File: src/rtl/serial_addsub_pkg.sv
// Shared types and constants for the bit-serial add/sub unit.
// Imported by the top module and by benches that need the mode encoding.
package serial_addsub_pkg;

   typedef enum logic [1:0] {
      IDLE = 2'd0,
      RUN  = 2'd1,
      DONE = 2'd2
   } state_t;

   localparam int   ADDSUB_WIDTH = 8;
   localparam logic MODE_ADD     = 1'b0;
   localparam logic MODE_SUB     = 1'b1;

endpackage

File: src/rtl/serial_fa_bit.sv
// One-bit combinational full adder.
// This is the only arithmetic in the serial datapath.
module serial_fa_bit (
   input  logic x,
   input  logic y,
   input  logic cin,
   output logic s,
   output logic cout
);

   assign s    = x ^ y ^ cin;
   assign cout = (x & y) | (x & cin) | (y & cin);

endmodule

File: src/rtl/serial_addsub.sv
// Bit-serial two's complement adder/subtractor, LSB first, one bit per clock.
// Subtraction is done as a + ~b + 1, with the +1 entering through the initial carry.
module serial_addsub
   import serial_addsub_pkg::*;
#(
   parameter int WIDTH = ADDSUB_WIDTH
) (
   input  logic             clk,
   input  logic             rst_n,
   input  logic             start,
   input  logic [WIDTH-1:0] a,
   input  logic [WIDTH-1:0] b,
   input  logic             m,
   output logic             busy,
   output logic             done,
   output logic [WIDTH-1:0] sum,
   output logic             ovf
);

   localparam int            CW   = $clog2(WIDTH);
   localparam logic [CW-1:0] LAST = CW'(WIDTH - 1);

   state_t           state_reg;
   logic [WIDTH-1:0] a_reg;
   logic [WIDTH-1:0] b_reg;
   logic [WIDTH-1:0] res_reg;
   logic             carry_reg;
   logic [CW-1:0]    cnt_reg;
   logic             busy_reg;
   logic             done_reg;
   logic [WIDTH-1:0] sum_reg;
   logic             ovf_reg;

   logic             fa_s;
   logic             fa_cout;
   logic [WIDTH-1:0] res_next;

   serial_fa_bit u_fa (
      .x    (a_reg[0]),
      .y    (b_reg[0]),
      .cin  (carry_reg),
      .s    (fa_s),
      .cout (fa_cout)
   );

   assign res_next = {fa_s, res_reg[WIDTH-1:1]};

   always_ff @(posedge clk or negedge rst_n) begin
      if (!rst_n) begin
         state_reg <= IDLE;
         a_reg     <= '0;
         b_reg     <= '0;
         res_reg   <= '0;
         carry_reg <= 1'b0;
         cnt_reg   <= '0;
         busy_reg  <= 1'b0;
         done_reg  <= 1'b0;
         sum_reg   <= '0;
         ovf_reg   <= 1'b0;
      end else begin
         case (state_reg)
            IDLE, DONE: begin
               done_reg <= 1'b0;
               if (start) begin
                  a_reg     <= a;
                  b_reg     <= b ^ {WIDTH{m}};
                  carry_reg <= m;
                  cnt_reg   <= '0;
                  res_reg   <= '0;
                  busy_reg  <= 1'b1;
                  state_reg <= RUN;
               end else begin
                  busy_reg  <= 1'b0;
                  state_reg <= IDLE;
               end
            end
            RUN: begin
               a_reg     <= {1'b0, a_reg[WIDTH-1:1]};
               b_reg     <= {1'b0, b_reg[WIDTH-1:1]};
               carry_reg <= fa_cout;
               res_reg   <= res_next;
               if (cnt_reg == LAST) begin
                  // carry_reg here is the carry into the sign bit
                  sum_reg   <= res_next;
                  ovf_reg   <= carry_reg ^ fa_cout;
                  busy_reg  <= 1'b0;
                  done_reg  <= 1'b1;
                  state_reg <= DONE;
               end else begin
                  cnt_reg   <= cnt_reg + 1'b1;
               end
            end
            default: begin
               busy_reg  <= 1'b0;
               done_reg  <= 1'b0;
               state_reg <= IDLE;
            end
         endcase
      end
   end

   assign busy = busy_reg;
   assign done = done_reg;
   assign sum  = sum_reg;
   assign ovf  = ovf_reg;

endmodule
File: config.mk
export PLATFORM = ihp-sg13g2
export DESIGN_NAME = serial_addsub
export DESIGN_NICKNAME = d
export VERILOG_FILES = /design/src/rtl/serial_addsub_pkg.sv /design/src/rtl/serial_fa_bit.sv /design/src/rtl/serial_addsub.sv
export SDC_FILE = /design/constraint.sdc
export NUM_CORES = 1
export LEC_CHECK = 0
export BUFFER_PORTS_ARGS = -buffer_cell sg13g2_buf_2
export CORE_AREA = 18 18 99 102
export DETAILED_ROUTE_END_ITERATION = 10
export DIE_AREA = 0 0 117 120
export GPL_TIMING_DRIVEN = 0
export MAX_ROUTING_LAYER = Metal4
export PLACE_DENSITY = 0.74
export SLEW_MARGIN = 20
export SYNTH_ARGS = -nofsm -noshare
export SYNTH_HDL_FRONTEND = slang
export SYNTH_SLANG_ARGS = --single-unit
File: constraint.sdc
create_clock -name clk -period 0.8 [get_ports clk]
set_input_delay 0.16 -clock clk [delete_from_list [all_inputs] [get_ports clk]]
set_output_delay 0.16 -clock clk [all_outputs]
set_load 0.01 [all_outputs]
==> summary.md, run 1 <==
| Metric | Value |
|---|---|
| Status | `complete, but fails checks` |
| Failing checks | `setup timing` |
| Antenna violations before repair | `0` |
| Global-route wire length before repair | `9740 um` |
| Critical Path Source | `state_reg[0]` |
| Global route total overflow | `0` |
| Die area | `14000 sq um` |
| Num CTS Buffers | `9` |
| Root buffer cell | `sg13g2_buf_4` |
| Critical-path maximum fanout | `8` |
| Predominant post-synthesis flop cell | `sg13g2_dfrbpq_1` |
| Fin cells | `245` |
| Clock latency on the worst-skew pair | `0.23 ns` |
| Total Neg Setup Slack | `-2.37 ns` |
| Number of nets in the layout | `260` |
| Total number of placement rows | `21` |
| Number of vias per cell after detailed routing | `5.76` |
| Register-to-register setup slack | `-0.1 ns` |
| # Max-Cap Violations | `0` |
| Total leakage power | `172 nW` |
| Worst supply voltage drop on vdd | `11.0 mV` |
| Average wire length per cell after detail routing | `25.5 um` |
| Final Slew Violations | `0` |
| Flop and latch count out of synthesis | `38` |
| Hold crit path type | `in -> reg` |
| Pin count of the biggest net entering global routing | `9` |
| Placement Cell Area | `3480 sq um` |
| Time the worst path needs with I/O delays and setup | `0.898 ns` |
| Final core utilization | `0.654` |
| Final period utilization | `1.12` |
| Slowest cell delay on critical path | `0.20 ns` |
| End of the critical path | `sum[2]` |
| Number of primary I/O pins | `31` |
| Highest clock rate | `1.11 GHz` |
| Sequential area share after synthesis | `0.602` |
| Unrepaired setup endpoints after global routing | `true` |
| Most common cell after layout, fill and taps aside | `sg13g2_buf_1` |
| Clock tree from TritonCTS | `done` |
| Area Growth Syn to Fin | `35.2%` |
| Tap cell count | `0` |
| Category of the critical setup timing path | `reg -> reg` |
| Hold violation count in the final report | `0` |
| Required time of the critical path | `0.91 ns` |
| Number of sinks handled by clock tree synthesis | `38` |
| Cell-by-cell listing of the critical path | `nor2b_2, and2_1, buf_8, buf_16, mux2_1` |
| Arrival time of data at the critical path endpoint | `1.01 ns` |
| Highest-count cells in the layout ignoring fill and taps | `sg13g2_buf_1 (35), sg13g2_buf_2 (34), sg13g2_dfrbpq_1 (33)` |
| Setup Slack @ Placement | `-0.587 ns` |
| Post-synthesis area per instance | `19.7 sq um` |
| Layout Skew | `0.00627 ns` |
| Critical register-to-register path endpoint | `sum[2]` |
| Die X-Extent | `117 um` |
| Number of iterations in the first detailed-routing pass | `4` |
| Antenna diode count | `0` |
| H-tree level count | `3` |
| Vias in the first global route | `1505` |
| Total chip power | `8.17 mW` |
| Area taken by multi-input logic gates | `1030 sq um` |
| Fraction of layout instances using a drive strength above 1 | `0.282` |
| Post-route cell area | `4180 sq um` |
| Cell depth of the worst flop-to-flop path | `5` |
| Placed cell count | `202` |
| Gr usage total | `0.0915` |
| Rel. slew slack | `0.905` |
| DRC violations left | `0` |
| Maximum root-to-sink buffer count | `2` |
| Syn Nets | `177` |
| Overall routed net length | `6260 um` |
| HPWL after detailed placement | `4170 um` |
| Worst path buffer plus inverter count | `2` |
| Number of standard cells after synthesis | `157` |
| Power density of the placed cells | `1950 nW/um^2` |
| Highest-delay cell along the critical path | `sg13g2_dfrbpq_2` |
| Setup slack of the critical path after layout | `-0.0982 ns` |
| Routed via count | `1410` |
| Post-Synthesis Cell Area | `3100 sq um` |
| Sequential cell area in the final layout | `1870 sq um` |
| Critical path capture point type | `flop` |
| Reg2Reg Launch Point | `state_reg[0]` |
| RePlAce Congestion | `0.634` |
| Area of the core | `6400 sq um` |
| Vertical die dimension | `120 um` |
| Initial Util | `0.484` |
| Iter 0 DRT Violations | `42` |
| Dominant delay contributor by cell family on the critical path | `simple AND/OR/NAND/NOR gates` |
| Final hold slack | `0.0891 ns` |
| Worst Hold Depth | `3` |
| Number of cells on the critical path | `5` |
| Startpoint kind of the worst setup timing path | `flop` |
| Number of max-fanout violations in the final report | `0` |
| Count of hold-fix buffers inserted at cts | `0` |
| Clock transition at the registers of the reported paths | `0.04 ns` |
| # port buffers | `29` |
| Synthesis Warnings | `1` |
| Netlist cell types | `24` |
| Number of fillers in the final layout | `310` |
| Slew at the pin with the worst max-slew slack | `0.238 ns` |
| Post-route antenna net violation count | `0` |
| Number of endpoints failing setup at the final stage | `37` |
[routing by layer]
layer   routed length (um)  vias up  GRT usage
Metal1                   -      739          -
Metal2                3300      640      0.172
Metal3                2740       31     0.0961
Metal4                 220        0    0.00488
Metal5                   0        -          -
[tightest hold or removal path, stage by stage]
cell and delay, ns:
sg13g2_buf_2 0.06, sg13g2_nand2_1 0.03, sg13g2_o21ai_1 0.04
[power breakdown]
group	switching, mW	total (mW)	internal, mW
Clock	0.452	0.942	0.489
Sequential	0.317	4.09	3.77
Combinational	1.30	3.14	1.85
[worst min-delay path by stage]
stage / startpoint / to / slack (ns)
floorplan: rst_n / a_reg[0] / 0.26
global placement: res_reg[1] / res_reg[1] / 0.28
detailed placement: res_reg[1] / res_reg[1] / 0.28
CTS: a[7] / a_reg[7] / 0.08
global route: a[7] / a_reg[7] / 0.08
finish: a[7] / a_reg[7] / 0.09
[cell type report]
cell class,count,share of cell area
buffer,8,0.0395
clock inverter,2,0.00260
multi-input combinational,91,0.245
inverter,19,0.0247
sequential,38,0.447
timing repair buffer,73,0.201
clock buffer,14,0.0399
[logic make-up after synthesis]
| kind of cell | count (synthesis) | synth area share |
|---|---|---|
| AO/OA/AOI/OAI | 45 | 0.143 |
| flip-flops | 38 | 0.602 |
| buffers and inverters | 28 | 0.0704 |
| AND/OR/NAND/NOR | 25 | 0.0745 |
| XOR/XNOR | 11 | 0.0516 |
| multiplexers | 10 | 0.0586 |
[what timing repair did]
item | in CTS | in global routing
setup endpoints to repair | 36 | 37
pin swaps | 10 | 11
setup buffers | 27 | 5
gates resized for setup | 37 | 14
[synthesized netlist by cell type, types with 2 or more instances]
cell type / number / area, sq um
sg13g2_a21o_1: 3 / 38.1
sg13g2_xnor2_1: 4 / 58.1
sg13g2_xor2_1: 7 / 102
sg13g2_dfrbpq_1: 38 / 1860
sg13g2_nand2_1: 7 / 50.8
sg13g2_a22oi_1: 14 / 152
sg13g2_and3_1: 2 / 25.4
sg13g2_o21ai_1: 26 / 236
sg13g2_buf_8: 2 / 47.2
sg13g2_buf_2: 5 / 45.4
sg13g2_a21oi_1: 2 / 18.1
sg13g2_mux2_1: 10 / 181
sg13g2_inv_1: 19 / 103
sg13g2_nand3_1: 6 / 54.4
sg13g2_nand2b_1: 3 / 27.2
Power figures use the tool's default switching activity.
==> run 2, diff against run 1 <==
--- a/config.mk
+++ b/config.mk
@@ -9,7 +9,6 @@
 export CORE_AREA = 18 18 99 102
 export DETAILED_ROUTE_END_ITERATION = 10
 export DIE_AREA = 0 0 117 120
-export GPL_TIMING_DRIVEN = 0
 export MAX_ROUTING_LAYER = Metal4
 export PLACE_DENSITY = 0.74
 export SLEW_MARGIN = 20
==> summary.md, run 2 (same netlist as run 1, synthesis figures left out) <==
| Metric | Value |
|---|---|
| Status | `complete, but fails checks` |
| Failing checks | `setup timing` |
| Global route total overflow | `0 (unchanged)` |
| Unrepaired setup endpoints after global routing | `true` |
| Setup slack of the critical path after layout | `-0.0335 ns (+0.0647 ns)` |
| Clock tree from TritonCTS | `done` |
| Placement Cell Area | `3530 sq um (+1.6%)` |
| Clock latency on the worst-skew pair | `0.22 ns (about the same)` |
| Hold violation count in the final report | `0 (unchanged)` |
| Overall routed net length | `5330 um (-15%)` |
| Number of vias per cell after detailed routing | `5.77 (+0.30%)` |
| Post-route cell area | `3730 sq um (-11%)` |
| Total number of placement rows | `21 (unchanged)` |
| Critical-path maximum fanout | `7 (-1)` |
| Required time of the critical path | `0.91 ns (about the same)` |
| Power density of the placed cells | `1900 nW/um^2 (-2.9%)` |
| Critical path capture point type | `flop` |
| Total Neg Setup Slack | `-0.393 ns (+1.98 ns)` |
| Rel. slew slack | `0.937 (+0.0321)` |
| Number of sinks handled by clock tree synthesis | `38 (unchanged)` |
| Die area | `14000 sq um (unchanged)` |
| Area Growth Syn to Fin | `20.5%` |
| Routed via count | `1293 (-8.3%)` |
| Global-route wire length before repair | `8740 um (-10%)` |
| Average wire length per cell after detail routing | `23.8 um (-6.9%)` |
| Startpoint kind of the worst setup timing path | `flop` |
| # port buffers | `30 (+3.4%)` |
| Number of primary I/O pins | `31 (unchanged)` |
| Fin cells | `224 (-8.6%)` |
| Area of the core | `6400 sq um (unchanged)` |
| Arrival time of data at the critical path endpoint | `0.94 ns (-0.07 ns)` |
| Clock transition at the registers of the reported paths | `0.04 ns (about the same)` |
| Final period utilization | `1.04 (-0.0809)` |
| Iter 0 DRT Violations | `80 (+90%)` |
| Highest clock rate | `1.20 GHz (+7.8%)` |
| HPWL after detailed placement | `4120 um (-1.1%)` |
| Worst supply voltage drop on vdd | `12.0 mV (+9.1%)` |
| Number of endpoints failing setup at the final stage | `19 (-49%)` |
| Initial Util | `0.484 (unchanged)` |
| Hold crit path type | `in -> reg` |
| RePlAce Congestion | `0.650 (+2.5%)` |
| Antenna violations before repair | `0 (unchanged)` |
| Maximum root-to-sink buffer count | `2 (unchanged)` |
| Final Slew Violations | `0 (unchanged)` |
| Root buffer cell | `sg13g2_buf_4` |
| # Max-Cap Violations | `0 (unchanged)` |
| Die X-Extent | `117 um (unchanged)` |
| Highest-count cells in the layout ignoring fill and taps | `sg13g2_buf_2 (41), sg13g2_dfrbpq_1 (37), sg13g2_o21ai_1 (26)` |
| Vertical die dimension | `120 um (unchanged)` |
| Time the worst path needs with I/O delays and setup | `0.834 ns (-0.0647 ns)` |
| H-tree level count | `3 (unchanged)` |
| Layout Skew | `0.00499 ns (-0.00128 ns)` |
| Antenna diode count | `0 (unchanged)` |
| Num CTS Buffers | `9 (unchanged)` |
| Number of max-fanout violations in the final report | `0 (unchanged)` |
| Fraction of layout instances using a drive strength above 1 | `0.259 (-0.0227)` |
| Category of the critical setup timing path | `reg -> reg` |
| Post-route antenna net violation count | `0 (unchanged)` |
| Number of iterations in the first detailed-routing pass | `4 (unchanged)` |
| Vias in the first global route | `1400 (-7.0%)` |
| Number of nets in the layout | `239 (-8.1%)` |
| Slew at the pin with the worst max-slew slack | `0.158 ns (-0.0805 ns)` |
| Most common cell after layout, fill and taps aside | `sg13g2_buf_2` |
| Total leakage power | `187 nW (+8.5%)` |
| Pin count of the biggest net entering global routing | `9 (unchanged)` |
| Gr usage total | `0.0799 (-0.0115)` |
| Placed cell count | `207 (+2.5%)` |
| DRC violations left | `0 (unchanged)` |
| Tap cell count | `0 (unchanged)` |
run 2: cell type report:
type	count	area, sq um
Fill cell	351	2670
Inverter	19	103
Clock buffer	14	167
Clock inverter	2	10.9
Sequential cell	38	1860
Multi-Input combinational cell	91	1020
Timing Repair Buffer	60	566
run 2: final timing paths:
kind                         startpoint          to  slack, ns  cells past startpoint
max                        state_reg[0]      sum[3]      -0.03                      4
min                                a[7]    a_reg[7]       0.10                      3
max reg2reg                state_reg[0]      sum[3]      -0.03                      4
min reg2reg                  res_reg[7]  res_reg[6]       0.30                      2
max in group asynchronous         rst_n  res_reg[3]       0.41                      2
min in group asynchronous         rst_n    b_reg[7]       0.16                      1
run 2: stage by stage:
step | utilization | power (mW) | worst slack (ns) | hold slack [ns]
finish | 0.582 | 7.07 | -0.0335 | 0.101
global route | 0.582 | 7.48 | -0.0802 | 0.0734
CTS | 0.583 | 7.11 | -0.0270 | 0.0879
detailed placement | 0.552 | 6.14 | -0.0368 | 0.292
global placement | 0.552 | 6.02 | -0.00878 | 0.283
floorplan | - | 5.35 | -0.00107 | 0.256
run 2: power breakdown:
| part | switching (mW) | total [mW] | internal [mW] |
|---|---|---|---|
| logic | 1.02 | 2.08 | 1.06 |
| registers | 0.318 | 4.08 | 3.76 |
| clock network | 0.430 | 0.920 | 0.489 |
run 2: critical path, cell delays in order, from the launching register on:
cell             delay (ns)
sg13g2_dfrbpq_2        0.21
sg13g2_nor2b_2         0.13
sg13g2_and2_2          0.13
sg13g2_buf_8           0.09
sg13g2_mux2_1          0.15
run 2: metal layers:
layer   vias to the layer above  track usage  wire length, um  part of all wire
Metal1                      696            -                -                 -
Metal2                      587        0.147             2830              0.53
Metal3                       10       0.0893             2470              0.46
Metal4                        0            0               22            0.0041
Metal5                        -            -                0                 0
run 2: timing repair:
item | in CTS | in global routing
endpoints found under the setup margin | 24 | 33
pin swaps | 1 | 1
hold buffers | 0 | 0
setup buffers | 2 | 0
resized for setup | 2 | 2
